--- config.mk ---
export PLATFORM = ihp-sg13g2
export DESIGN_NAME = gan_result_streamer
export DESIGN_NICKNAME = d
export VERILOG_FILES = /design/src/rtl/gan_stream_pkg.sv /design/src/rtl/gan_result_streamer.sv
export SDC_FILE = /design/constraint.sdc
export NUM_CORES = 1
export LEC_CHECK = 0
export BUFFER_PORTS_ARGS = -buffer_cell sg13g2_buf_2
export CORE_ASPECT_RATIO = 2
export CORE_UTILIZATION = 25
export DETAILED_ROUTE_END_ITERATION = 10
export PLACE_DENSITY_LB_ADDON = 0.25
export SYNTH_ARGS = -nofsm -noshare
export SYNTH_HDL_FRONTEND = slang
export SYNTH_SLANG_ARGS = --single-unit
export TNS_END_PERCENT = 1
--- constraint.sdc ---
create_clock -name Clock -period 1.5 [get_ports Clock]
set_input_delay 0.3 -clock Clock [delete_from_list [all_inputs] [get_ports Clock]]
set_output_delay 0.3 -clock Clock [all_outputs]
set_load 0.1 [all_outputs]
--- src/rtl/gan_stream_pkg.sv ---
// Shared definitions for the GAN result byte streamer.
package gan_stream_pkg;

  typedef enum logic [2:0] {
    ST_IDLE,
    ST_WAIT,
    ST_HDR,
    ST_DATA,
    ST_CSUM
  } state_t;

  localparam int         FRAME_BYTES = 18;
  localparam int         DATA_BYTES  = 16;
  localparam logic [7:0] DEFAULT_HDR = 8'hA5;

  // Select one byte of a 32-bit word, sel 0 being the most significant byte.
  function automatic logic [7:0] word_byte(input logic [31:0] w, input logic [1:0] sel);
    logic [7:0] b;
    case (sel)
      2'd0:    b = w[31:24];
      2'd1:    b = w[23:16];
      2'd2:    b = w[15:8];
      default: b = w[7:0];
    endcase
    return b;
  endfunction

endpackage

--- src/rtl/gan_result_streamer.sv ---
// Waits out the GAN compute latency after Start, captures f1..f4 and streams
// them as HDR + 16 data bytes + XOR checksum over a valid/ready handshake.
module gan_result_streamer
  import gan_stream_pkg::*;
#(
  parameter int         LATENCY = 40,
  parameter logic [7:0] HDR     = DEFAULT_HDR
) (
  input  logic        Clock,
  input  logic        Reset,
  input  logic        Start,
  input  logic [31:0] f1,
  input  logic [31:0] f2,
  input  logic [31:0] f3,
  input  logic [31:0] f4,
  output logic [7:0]  tx_data,
  output logic        tx_valid,
  input  logic        tx_ready,
  output logic        tx_last,
  output logic        Busy,
  output logic        Overrun
);

  localparam logic [7:0] LAT8     = 8'(LATENCY);
  localparam logic [3:0] LAST_IDX = 4'(DATA_BYTES - 1);

  state_t      state_reg, state_next;
  logic        start_q;
  logic [7:0]  cnt_reg, cnt_next;
  logic [3:0]  idx_reg, idx_next;
  logic [7:0]  csum_reg, csum_next;
  logic [31:0] cap_reg [4];
  logic [31:0] f_in [4];
  logic        overrun_reg;
  logic        capture;
  logic        trigger;
  logic [7:0]  data_byte;

  assign f_in[0] = f1;
  assign f_in[1] = f2;
  assign f_in[2] = f3;
  assign f_in[3] = f4;

  assign trigger   = Start & ~start_q;
  assign Busy      = (state_reg != ST_IDLE);
  assign Overrun   = overrun_reg;
  assign data_byte = word_byte(cap_reg[idx_reg[3:2]], idx_reg[1:0]);

  // State, counters, checksum, start edge detector and sticky overrun flag.
  always_ff @(posedge Clock or negedge Reset) begin
    if (!Reset) begin
      state_reg   <= ST_IDLE;
      start_q     <= 1'b0;
      cnt_reg     <= 8'd0;
      idx_reg     <= 4'd0;
      csum_reg    <= 8'd0;
      overrun_reg <= 1'b0;
    end else begin
      state_reg   <= state_next;
      start_q     <= Start;
      cnt_reg     <= cnt_next;
      idx_reg     <= idx_next;
      csum_reg    <= csum_next;
      // A trigger is only honoured in IDLE; anything else is an overrun.
      overrun_reg <= overrun_reg | (trigger & Busy);
    end
  end

  // Result capture: frozen once taken so later GAN activity cannot corrupt the frame.
  always_ff @(posedge Clock or negedge Reset) begin
    if (!Reset) begin
      for (int i = 0; i < 4; i++) cap_reg[i] <= 32'd0;
    end else if (capture) begin
      for (int i = 0; i < 4; i++) cap_reg[i] <= f_in[i];
    end
  end

  // Next-state and stream outputs; tx_valid depends on state only, never on tx_ready.
  always_comb begin
    state_next = state_reg;
    cnt_next   = cnt_reg;
    idx_next   = idx_reg;
    csum_next  = csum_reg;
    capture    = 1'b0;
    tx_valid   = 1'b0;
    tx_last    = 1'b0;
    tx_data    = 8'h00;
    case (state_reg)
      ST_IDLE: begin
        if (trigger) begin
          state_next = ST_WAIT;
          cnt_next   = 8'd1;
        end
      end
      ST_WAIT: begin
        cnt_next = cnt_reg + 8'd1;
        if (!Start) begin
          state_next = ST_IDLE;
        end else if (cnt_reg == LAT8) begin
          capture    = 1'b1;
          csum_next  = 8'd0;
          state_next = ST_HDR;
        end
      end
      ST_HDR: begin
        tx_valid = 1'b1;
        tx_data  = HDR;
        if (tx_ready) begin
          state_next = ST_DATA;
          idx_next   = 4'd0;
        end
      end
      ST_DATA: begin
        tx_valid = 1'b1;
        tx_data  = data_byte;
        if (tx_ready) begin
          csum_next = csum_reg ^ data_byte;
          idx_next  = idx_reg + 4'd1;
          if (idx_reg == LAST_IDX) state_next = ST_CSUM;
        end
      end
      ST_CSUM: begin
        tx_valid = 1'b1;
        tx_last  = 1'b1;
        tx_data  = csum_reg;
        if (tx_ready) state_next = ST_IDLE;
      end
      default: state_next = ST_IDLE;
    endcase
  end

endmodule

* After elaboration in Yosys (flattened, before gate mapping)
Cells that the tools add are included.
Word-level totals: register bits 153, bits in latches 0, bits in writable memories 0, bits in read-only memories 0, word-level logic and storage cells 73, memories 0
Cells by class: add/sub/neg operators 2, multiply operators 0, divide/modulo/power cells 0, $lt $le $gt $ge 1, equality and inequality tests 16, shift operators 0, multiplexer cells 27, bitwise operators 6, reductions and logical operators 11
Operator list (count):
- $bmux 32 s2 | 1
- $mux 32 | 2
- $pmux 8 s3 | 2
- $mux 8 | 4
- $pmux 8 s2 | 2
- $mux 3 | 7
- $pmux 3 s5 | 1
- $ne 2x2->1 const B | 7
- $add 8x1->8 const B | 1
- $eq 8x6->1 const B | 1
- $mux 4 | 2
- $pmux 4 s2 | 1
- $xor 8x8->8 | 1
- $eq 3x2->1 const B | 2
- $reduce_and 6->1 | 1
- $reduce_bool 2->1 | 3
- $mux 1 | 5
- $add 4x1->4 const B | 1
- $eq 4x4->1 const B | 1
- $reduce_and 4->1 | 1
- $eq 3x1->1 const B | 1
- $eq 3x3->1 const B | 1
- $ge 3x3->1 const B | 1
- $logic_not 3->1 | 1
- other kinds (12) | 13

* Longest topological paths before layout
Gate-level depths: netlist (run 1).
depth after elaboration 8, depth in mapped cells 9, depth with buffers taken out 5

* Worst setup path before layout (run 1)
No wires, ideal clock.
path type register to output, from register idx_reg[2], to output tx_data[0], data arrival time 1406 ps, data required time 1200 ps, path slack -206 ps, stages on the path, launching flop included 8, path buffers 2, cells stage by stage dfrbpq_1 buf_8 buf_4 mux4_1 mux2_1 o21ai_1 a21o_1 o21ai_1
On the way: cells in the longest elaborated chain, start to end 6
Ends and longest elaborated chain:
- from (decl) | line gan_result_streamer.sv:30 | logic [3:0] idx_reg, idx_next;
- from (signal assigned) | line gan_result_streamer.sv:62 | idx_reg <= idx_next;
- $not 2->3 (not written as such) | line gan_result_streamer.sv:47 | assign data_byte = word_byte(cap_reg[idx_reg[3:2]], idx_reg[1:0]);
- $bmux 32 s2 | line gan_result_streamer.sv:47
- $mux 32 (not written as such) (2 in a row) | line gan_result_streamer.sv:47
- $pmux 8 s3 | line gan_stream_pkg.sv:19 | case (sel)
- $pmux 8 s3 | line gan_result_streamer.sv:88 | case (state_reg)
- to (decl) | line gan_result_streamer.sv:16 | output logic [7:0] tx_data,
Every way passes these cells. The select of a mux whose other input is x is not followed.

* Worst setup path in the final report (run 1)
from register idx_reg[2], to output tx_data[5]
The elaborated chain is that of the path after synthesis.

==> results of run 1 <==
## cells in the mapped netlist (3+ instances only)
cell type	n	area [µm²]
nand2_1	19	137.9
inv_1	5	27.22
a22oi_1	10	108.5
and3_1	3	38.10
mux4_1	32	1219
nor2_1	9	65.32
nand2b_1	19	172.4
dfrbpq_1	153	7495
buf_16	3	136.1
nand4_1	7	76.20
buf_2	9	81.65
and2_1	7	63.50
a21oi_1	21	190.5
buf_8	12	283.0
buf_1	6	43.55
o21ai_1	34	308.4
nor2b_1	5	45.36
nand3_1	8	72.58
nor3_2	3	48.99
mux2_1	139	2522
a21o_1	12	152.4
buf_4	10	145.2
## power by group
part | internal [W] | switching, W
Combinational | 0.00214 | 0.00165
Sequential | 0.00658 | 0.000366
Clock | 0.00474 | 0.00166
## layout make-up
class / count / share of cell area
Clock inverter: 7 / 0.002114
Multi-Input combinational cell: 340 / 0.2993
Inverter: 5 / 0.001510
Clock buffer: 49 / 0.1233
Sequential cell: 153 / 0.4162
Timing Repair Buffer: 251 / 0.1576
## per-layer routing
metal	up-vias	share of wire
Metal1	2685	-
Metal2	2345	0.59
Metal3	60	0.40
Metal4	0	0.018
Metal5	-	0
## kinds of logic after synthesis
logic type             count (synthesis)  synth area share
flip-flops                           153            0.5518
AND/OR/NAND/NOR                       89           0.06078
XOR/XNOR                               1          0.001069
buffers and inverters                 45           0.05277
multiplexers                         171            0.2755
AO/OA/AOI/OAI                         79           0.05808
## worst register-to-register path: stages (launching register included)
cell and delay [ns]:
dfrbpq_1 0.25, nor2_2 0.09, and3_1 0.20, and2_1 0.14, buf_8 0.10, buf_8 0.09
buf_1 0.18, mux2_1 0.20
## stage by stage
| stage | std cells | TNS [ns] | cell area, µm² | util | hold slack (ns) |
|---|---|---|---|---|---|
| global placement | 747 | -0.6959 | 15680 | 0.2938 | 0.2732 |
| detailed placement | 747 | -0.8600 | 15680 | 0.2938 | 0.2759 |
| finish | 805 | -2.521 | 18020 | 0.3377 | 0.1140 |
| CTS | 804 | -2.994 | 17990 | 0.3371 | 0.08349 |
| floorplan | 538 | -0.7533 | 13690 | - | 0.2841 |
| global route | 805 | -3.551 | 18020 | 0.3377 | 0.04452 |
## timing repair
item / in CTS / in global routing
pin swaps: 1 / 2
setup endpoints to repair: 9 / 11
setup buffers: 1 / 1
hold endpoints to repair: 0 / 0
resized for setup: 9 / 7
## worst max path at each step
stage	to	slack, ns	cells past startpoint
after CTS	tx_data[5]	-0.40	8
after floorplan	tx_data[0]	-0.12	7
after global placement	tx_data[2]	-0.11	9
after detailed placement	tx_data[2]	-0.13	9
final	tx_data[5]	-0.33	9
after global routing	tx_data[2]	-0.48	9
==> results.py, run 1 <==
metrics = {
    "power_and_ir_drop": {
        "powerDensity_mw_per_mm2": 951.2,
        "vdd_drop_max_mv": 11.92,
        "leakagePower_nw": 2362,
        "p_total_w": 0.01714,
    },
    "grt": {
        "gr-usage-metal3": 0.08730,
        "grt_pass1_wl_um": 46680,
        "grtUsageTotal": 0.06113,
        "antenna_found_initial": 0,
        "top_usage_layer": "Metal2",
        "metal2_usage": 0.1641,
        "grt_overflow": 0,
        "grtUsagemetal4": 0,
        "grt_max_degree": 17,
        "grt_pass1_vias": 5629,
    },
    "clocking": {
        "cts_hold_buffers": 0,
        "cts_buffer_depth": 3,
        "path_clk_slew_ns": 0.02,
        "clkSinkCount": 153,
        "htreeDepth": 5,
        "insertion_delay_ns": 0.30,
        "cts_tree": "built",
        "numCtsBuffers": 49,
        "cts_root_buf": "buf_16",
    },
    "timing": {
        "rsz0062_at_grt": "yes",
        "tightest_slew_ns": 0.2540,
        "setup-violations-final": 8,
        "finalWorstSetupSlack_ns": -0.3310,
        "relSlewSlack": 0.8987,
        "finalHoldViolations": 0,
        "fin_skew_ns": 0.01623,
        "fmaxAchievable_mhz": 546.2,
        "period_needed_ns": 1.831,
        "drv_fanout": 1,
        "slew_viol_final": 0,
        "finalCritPeriodShare": 1.221,
    },
    "final_layout": {
        "fillCellCount": 3346,
        "drive_gt1_frac": 0.3317,
        "area.sequential_mm2": 0.007501,
        "final_common_cell": "buf_2",
        "n_antenna_cell": 0,
        "finalNetCount": 932,
        "multi_input_area_mm2": 0.005394,
        "final_cell_mix": "buf_2 (155), dfrbpq_1 (150), mux2_1 (134)",
        "syn2layout_area_growth_pct": 32.69,
        "largest_reg_flops": 128,
    },
    "synth": {
        "ys_seq_area_frac": 0.5518,
        "syn-num-nets": 670,
        "synth-main-ff-cell": "dfrbpq_1",
        "ys_types": 30,
        "netlist_area_mm2": 0.01358,
        "synth_cells": 538,
        "ys_ff_latch": 153,
        "yosysWarnings": 1,
        "syn_area_per_cell_um2": 25.25,
    },
    "detailed_routing": {
        "wl_metal2_um": 19130,
        "drt_iter0_markers": 263,
        "vias": 5090,
        "post_drt_wl_per_cell_um": 40.58,
        "wl_metal4_um": 582,
        "drc_errors": 0,
        "viasPerCell": 6.323,
        "dr_wl_metal3_um": 12960,
        "ant_nets": 0,
        "first_pass_iters": 4,
        "routed_wl_um": 32670,
    },
    "critical_path": {
        "critPathLaunchType": "flop",
        "critPathArrivalTime_ns": 1.53,
        "critical_path.max_stage_delay_ns": 0.26,
        "r2r_slack_ns": 0.14,
        "crit_fanout": 5,
        "crit_type": "flop to primary output",
        "r2r-end": "cap_reg[82]",
        "r2r-start": "state_reg[2]",
        "crit_required_ns": 1.20,
        "critPathSlowestCell": "mux4_1",
        "cp_cell_sequence": "buf_8 > buf_8 > mux4_1 > mux2_1 > o21ai_1 > a21o_1 > o21ai_1 > buf_4 > buf_16",
        "startpoint": "idx_reg[2]",
        "critPathCaptureType": "primary output",
        "path_delay_family": "multiplexers",
        "rr_worst_depth": 7,
        "cp_num_buf_inv": 4,
    },
    "min_path": {
        "whs_endpoint": "start_q",
        "whs_path_depth": 1,
        "min-delay-start": "Start",
        "hp-class": "primary input to flop",
    },
    "status": {
        "status": "finished with violations",
        "violations": "max-fanout violations, negative setup slack",
    },
    "placement": {
        "place_congestion": 0.5303,
        "io_buffers": 143,
        "dp_slack_ns": -0.1273,
        "hpwlAfterDp_um": 26710,
    },
    "floorplan": {
        "die_h_um": 364.6,
        "taps": 0,
        "die_area_mm2": 0.07286,
        "initial_core_util": 0.2545,
        "core-area_mm2": 0.05337,
        "io_pins": 144,
        "die_w_um": 199.8,
        "rows": 86,
    },
    "flow_run": {
        "max_cap_viol_count": 0,
    },
}
Note: power is estimated with default switching activity, not from simulation.
==> run 2, diff against run 1 <==
--- a/config.mk
+++ b/config.mk
@@ -9,7 +9,7 @@
 export CORE_ASPECT_RATIO = 2
 export CORE_UTILIZATION = 25
 export DETAILED_ROUTE_END_ITERATION = 10
-export PLACE_DENSITY_LB_ADDON = 0.25
+export PLACE_DENSITY = 0.41
 export SYNTH_ARGS = -nofsm -noshare
 export SYNTH_HDL_FRONTEND = slang
 export SYNTH_SLANG_ARGS = --single-unit
==> run 2 against run 1 <==
The flow still finishes with violations (max-fanout violations, negative setup slack). Non-clock buffer count up 2. Cell count grew 0.25%. Utilization grew 0.20 points. Largest cell class unchanged. Highest routed layer unchanged.
==> results.py, run 2 (same netlist as run 1, synthesis figures left out) <==
metrics = {
    "status": {
        "status": "finished with violations",
        "violations": "max-fanout violations, negative setup slack",
    },
    "grt": {
        "grt_max_degree": 17,
        "grt_pass1_wl_um": 46220,
        "grtUsageTotal": 0.05996,
        "grt_overflow": 0,
        "grt_pass1_vias": 5749,
        "antenna_found_initial": 0,
    },
    "critical_path": {
        "cp_num_buf_inv": 3,
        "critical_path.max_stage_delay_ns": 0.28,
        "crit_fanout": 6,
        "critPathLaunchType": "flop",
        "path_common_cell": "o21ai_1",
        "critPathArrivalTime_ns": 1.56,
        "crit_cells": 7,
        "critPathSlowestCell": "mux4_1",
        "rr_worst_depth": 5,
        "critPathCaptureType": "primary output",
        "crit_type": "flop to primary output",
        "cp_cell_sequence": "buf_4 > buf_8 > mux4_1 > o21ai_1 > a21o_1 > o21ai_1 > buf_16",
        "crit_required_ns": 1.20,
        "path_delay_family": "buffers and inverters",
    },
    "final_layout": {
        "final_common_cell": "dfrbpq_1",
        "fin_util": 0.3397,
        "syn2layout_area_growth_pct": 33.46,
        "largest_reg_flops": 128,
        "finalNetCount": 934,
        "n_antenna_cell": 0,
        "instances_no_fill": 807,
        "drive_gt1_frac": 0.3197,
        "final_area_mm2": 0.01813,
        "final_cell_mix": "dfrbpq_1 (151), buf_2 (150), mux2_1 (135)",
    },
    "floorplan": {
        "initial_core_util": 0.2545,
        "rows": 86,
        "core-area_mm2": 0.05337,
        "die_w_um": 199.8,
        "die_area_mm2": 0.07286,
        "die_h_um": 364.6,
        "taps": 0,
        "io_pins": 144,
    },
    "detailed_routing": {
        "drc_errors": 0,
        "ant_nets": 0,
        "drt_iter0_markers": 232,
        "wl_metal2_um": 18740,
        "first_pass_iters": 4,
        "wl_metal4_um": 194,
        "vias": 5134,
        "routed_wl_um": 32400,
        "post_drt_wl_per_cell_um": 40.14,
        "dr_wl_metal3_um": 13470,
        "viasPerCell": 6.362,
    },
    "timing": {
        "finalWorstSetupSlack_ns": -0.3613,
        "tightest_slew_ns": 0.3419,
        "setup-violations-final": 8,
        "period_needed_ns": 1.861,
        "finalHoldViolations": 0,
        "relSlewSlack": 0.8636,
        "fin_skew_ns": 0.009850,
        "drv_fanout": 1,
        "slew_viol_final": 0,
        "finalCritPeriodShare": 1.241,
        "fmaxAchievable_mhz": 537.3,
        "rsz0062_at_grt": "yes",
    },
    "placement": {
        "hpwlAfterDp_um": 26400,
        "dp_slack_ns": -0.1179,
        "dp_cells": 749,
        "dpl_cell_area_mm2": 0.01572,
        "place_congestion": 0.5313,
        "io_buffers": 143,
    },
    "clocking": {
        "cts_root_buf": "buf_16",
        "clkSinkCount": 153,
        "htreeDepth": 5,
        "numCtsBuffers": 49,
        "path_clk_slew_ns": 0.02,
        "cts_tree": "built",
        "insertion_delay_ns": 0.30,
        "cts_buffer_depth": 3,
    },
    "power_and_ir_drop": {
        "powerDensity_mw_per_mm2": 953.9,
        "vdd_drop_max_mv": 13.46,
        "pwr-share-clk": 0.371,
        "leakagePower_nw": 2351,
        "switchingPower_w": 0.003710,
        "p_seq_frac": 0.403,
        "p_comb_frac": 0.225,
        "intPower_w": 0.01358,
        "switching_share": 0.2146,
    },
    "min_path": {
        "whs_path_depth": 1,
        "hp-class": "primary input to flop",
    },
    "flow_run": {
        "max_cap_viol_count": 0,
    },
}
-- run 2: path summary, 6_finish.rpt --
path | slack (ns) | from | endpoint
worst max-delay path | -0.36 | idx_reg[2] | tx_data[0]
worst min-delay path | 0.12 | Start | start_q
worst max register to register | 0.10 | state_reg[2] | csum_reg[7]
worst min register to register | 0.28 | Overrun | Overrun
max in group asynchronous | 0.64 | Reset | cnt_reg[1]
min in group asynchronous | 0.32 | Reset | idx_reg[3]
-- run 2: worst register-to-register path, stage by stage, from the launching register on --
cell and delay (ns):
dfrbpq_1 0.25, nand3b_1 0.27, nor3_2 0.34, a22oi_1 0.20
a21o_1 0.16, a21oi_2 0.05
-- run 2: final cells by class --
cell class                 count  area, µm²
clock buffer                  49       2223
clock inverter                 7      38.10
fill                        3362      35240
inverter                       5      27.22
multi-input combinational    340       5394
sequential                   153       7499
timing repair buffer         253       2947
-- run 2: layer usage --
metal | share of wire | vias to the layer above | global-route usage
Metal4 | 0.0060 | 0 | 0
Metal5 | 0 | - | 0
Metal2 | 0.58 | 2423 | 0.1548
Metal3 | 0.42 | 27 | 0.09060
Metal1 | - | 2684 | -
-- run 2: timing repair --
item,in CTS,in global routing
setup buffers,1,1
hold buffers,0,0
cloned,0,0
resized for setup,9,10
endpoints found under the setup margin,18,30
pin swaps,1,1
hold endpoints to repair,0,0
-- run 2: stage by stage --
step / hold WS (ns) / power (W) / TNS (ns)
finish: 0.1192 / 0.01729 / -2.597
global route: 0.05997 / 0.01787 / -3.637
detailed placement: 0.2833 / 0.01081 / -0.9193
global placement: 0.2759 / 0.01078 / -0.7536
CTS: 0.05998 / 0.01734 / -3.067
floorplan: 0.2841 / 0.009507 / -0.7533
-- run 2: power groups by stage --
stage	clock, W	sequential [W]	combinational (W)
CTS	0.00648	0.00698	0.00387
global route	0.00668	0.00705	0.00414
global placement	0	0.00701	0.00378
floorplan	0	0.00679	0.00272
detailed placement	0	0.00701	0.00379
finish	0.00642	0.00698	0.00390
==> run 3, diff against run 2 <==
--- a/config.mk
+++ b/config.mk
@@ -5,10 +5,12 @@
 export SDC_FILE = /design/constraint.sdc
 export NUM_CORES = 1
 export LEC_CHECK = 0
+export ABC_CLOCK_PERIOD_IN_PS = 1500
 export BUFFER_PORTS_ARGS = -buffer_cell sg13g2_buf_2
 export CORE_ASPECT_RATIO = 2
 export CORE_UTILIZATION = 25
 export DETAILED_ROUTE_END_ITERATION = 10
+export MAX_ROUTING_LAYER = Metal4
 export PLACE_DENSITY = 0.41
 export SYNTH_ARGS = -nofsm -noshare
 export SYNTH_HDL_FRONTEND = slang
==> run 3 against run 2 <==
The flow still finishes with violations (max-fanout violations, negative setup slack). Wire length fell by 0.20%. Cell area rose by 0.13%. Clock-buffer cell count did not move. Global-route usage rose by 2.2 points. Largest cell class unchanged. Worst hold slack got worse by 0.0036 ns. Combinational power barely moved.
==> results.py, run 3 (same netlist as run 1, synthesis figures left out) <==
metrics = {
    "detailed_routing": {
        "ant_nets": 0,
        "first_pass_iters": 4,
        "drc_errors": 0,
        "vias": 5124,
        "routed_wl_um": 32330,
        "drt_iter0_markers": 282,
        "wl_metal4_um": 308,
        "wl_metal2_um": 18620,
        "dr_wl_metal3_um": 13400,
        "viasPerCell": 6.349,
        "post_drt_wl_per_cell_um": 40.06,
    },
    "power_and_ir_drop": {
        "vdd_drop_max_mv": 13.55,
        "p_total_w": 0.01731,
        "powerDensity_mw_per_mm2": 953.8,
        "leakagePower_nw": 2351,
    },
    "timing": {
        "fmaxAchievable_mhz": 539.3,
        "rsz0062_at_grt": "yes",
        "period_needed_ns": 1.854,
        "hold-worst-slack_ns": 0.1156,
        "slew_viol_final": 0,
        "finalCritPeriodShare": 1.236,
        "fin_skew_ns": 0.01330,
        "finalHoldViolations": 0,
        "setup-violations-final": 8,
        "drv_fanout": 1,
        "tightest_slew_ns": 0.3398,
        "finalWorstSetupSlack_ns": -0.3542,
        "relSlewSlack": 0.8645,
        "tns_ns": -2.593,
    },
    "final_layout": {
        "largest_reg_flops": 128,
        "finalNetCount": 934,
        "final_cell_mix": "dfrbpq_1 (150), buf_2 (149), mux2_1 (135)",
        "drive_gt1_frac": 0.3222,
        "n_antenna_cell": 0,
        "syn2layout_area_growth_pct": 33.64,
        "instances_no_fill": 807,
        "final_common_cell": "dfrbpq_1",
    },
    "status": {
        "status": "finished with violations",
        "violations": "max-fanout violations, negative setup slack",
    },
    "clocking": {
        "htreeDepth": 5,
        "insertion_delay_ns": 0.30,
        "cts_buffer_depth": 3,
        "path_clk_slew_ns": 0.02,
        "cts_hold_buffers": 0,
        "clkSinkCount": 153,
        "cts_root_buf": "buf_16",
        "numCtsBuffers": 49,
        "cts_tree": "built",
    },
    "placement": {
        "dp_cells": 749,
        "place_congestion": 0.6632,
        "io_buffers": 143,
        "hpwlAfterDp_um": 26400,
    },
    "min_path": {
        "whs_path_depth": 1,
        "hp-class": "primary input to flop",
    },
    "grt": {
        "grt_pass1_wl_um": 46390,
        "grtUsageTotal": 0.08244,
        "antenna_found_initial": 0,
        "grt_max_degree": 17,
        "grt_pass1_vias": 5766,
        "grt_overflow": 0,
    },
    "critical_path": {
        "critPathLaunchType": "flop",
        "critPathArrivalTime_ns": 1.55,
        "critPathCaptureType": "primary output",
        "crit_required_ns": 1.20,
        "crit_fanout": 6,
        "rr_worst_depth": 5,
        "crit_type": "flop to primary output",
    },
    "floorplan": {
        "io_pins": 144,
        "die_h_um": 364.6,
        "die_area_mm2": 0.07286,
        "core-area_mm2": 0.05337,
        "initial_core_util": 0.2545,
        "rows": 86,
        "taps": 0,
        "die_w_um": 199.8,
    },
    "flow_run": {
        "max_cap_viol_count": 0,
    },
}
[run 3: changes by cell type in the layout (fill, tap and decap cells not counted)]
| cell | change |
|---|---|
| buf_4 | +1 |
| buf_1 | -1 |
| buf_8 | +1 |
| buf_2 | -1 |
| dfrbpq_1 | -1 |
| dfrbpq_2 | +1 |
[run 3: area by class of cell]
cell class,instances,area (µm²)
Clock inverter,7,38.10
Sequential cell,153,7501
Fill cell,3360,35210
Timing Repair Buffer,253,2968
Inverter,5,27.22
Multi-Input combinational cell,340,5394
Clock buffer,49,2223
[run 3: worst max-delay path, stage by stage, from the launching register on]
cell and delay (ns):
dfrbpq_2 0.22, buf_4 0.15, buf_8 0.10, mux4_1 0.27, o21ai_1 0.11, a21o_1 0.13, o21ai_1 0.14, buf_16 0.14
[run 3: layer usage]
metal   track usage  vias to the layer above  share of wire
Metal1            -                     2685              -
Metal5            -                        -              0
Metal4            0                        0         0.0095
Metal2       0.1556                     2405           0.58
Metal3      0.08993                       34           0.41
[run 3: stage by stage]
stage | instance area [µm²] | utilization | setup slack (ns)
floorplan | 13690 | - | -0.1166
global placement | 15710 | 0.2944 | -0.1284
detailed placement | 15720 | 0.2946 | -0.1179
CTS | 18050 | 0.3382 | -0.4042
global route | 18150 | 0.3401 | -0.4881
finish | 18150 | 0.3401 | -0.3542
[run 3: what timing repair did]
| action | in CTS | in global routing |
|---|---|---|
| pin swaps | 1 | 1 |
| hold endpoints to repair | 0 | 0 |
| setup buffers | 1 | 1 |
| resized for setup | 9 | 14 |
| endpoints found under the setup margin | 18 | 79 |
[run 3: path summary, 6_finish.rpt]
kind / slack, ns / endpoint / from
min reg2reg: 0.28 / Overrun / Overrun
max reg2reg: 0.09 / csum_reg[7] / state_reg[2]
max in group asynchronous: 0.66 / cap_reg[84] / Reset
max: -0.35 / tx_data[0] / idx_reg[2]
min in group asynchronous: 0.29 / idx_reg[3] / Reset
min: 0.12 / start_q / Start
[run 3: where the power goes]
part	total, W	switching (W)	internal (W)
Combinational	0.00393	0.00164	0.00229
Sequential	0.00698	0.000398	0.00658
Clock	0.00641	0.00167	0.00474
Total	0.0173	0.00370	0.0136
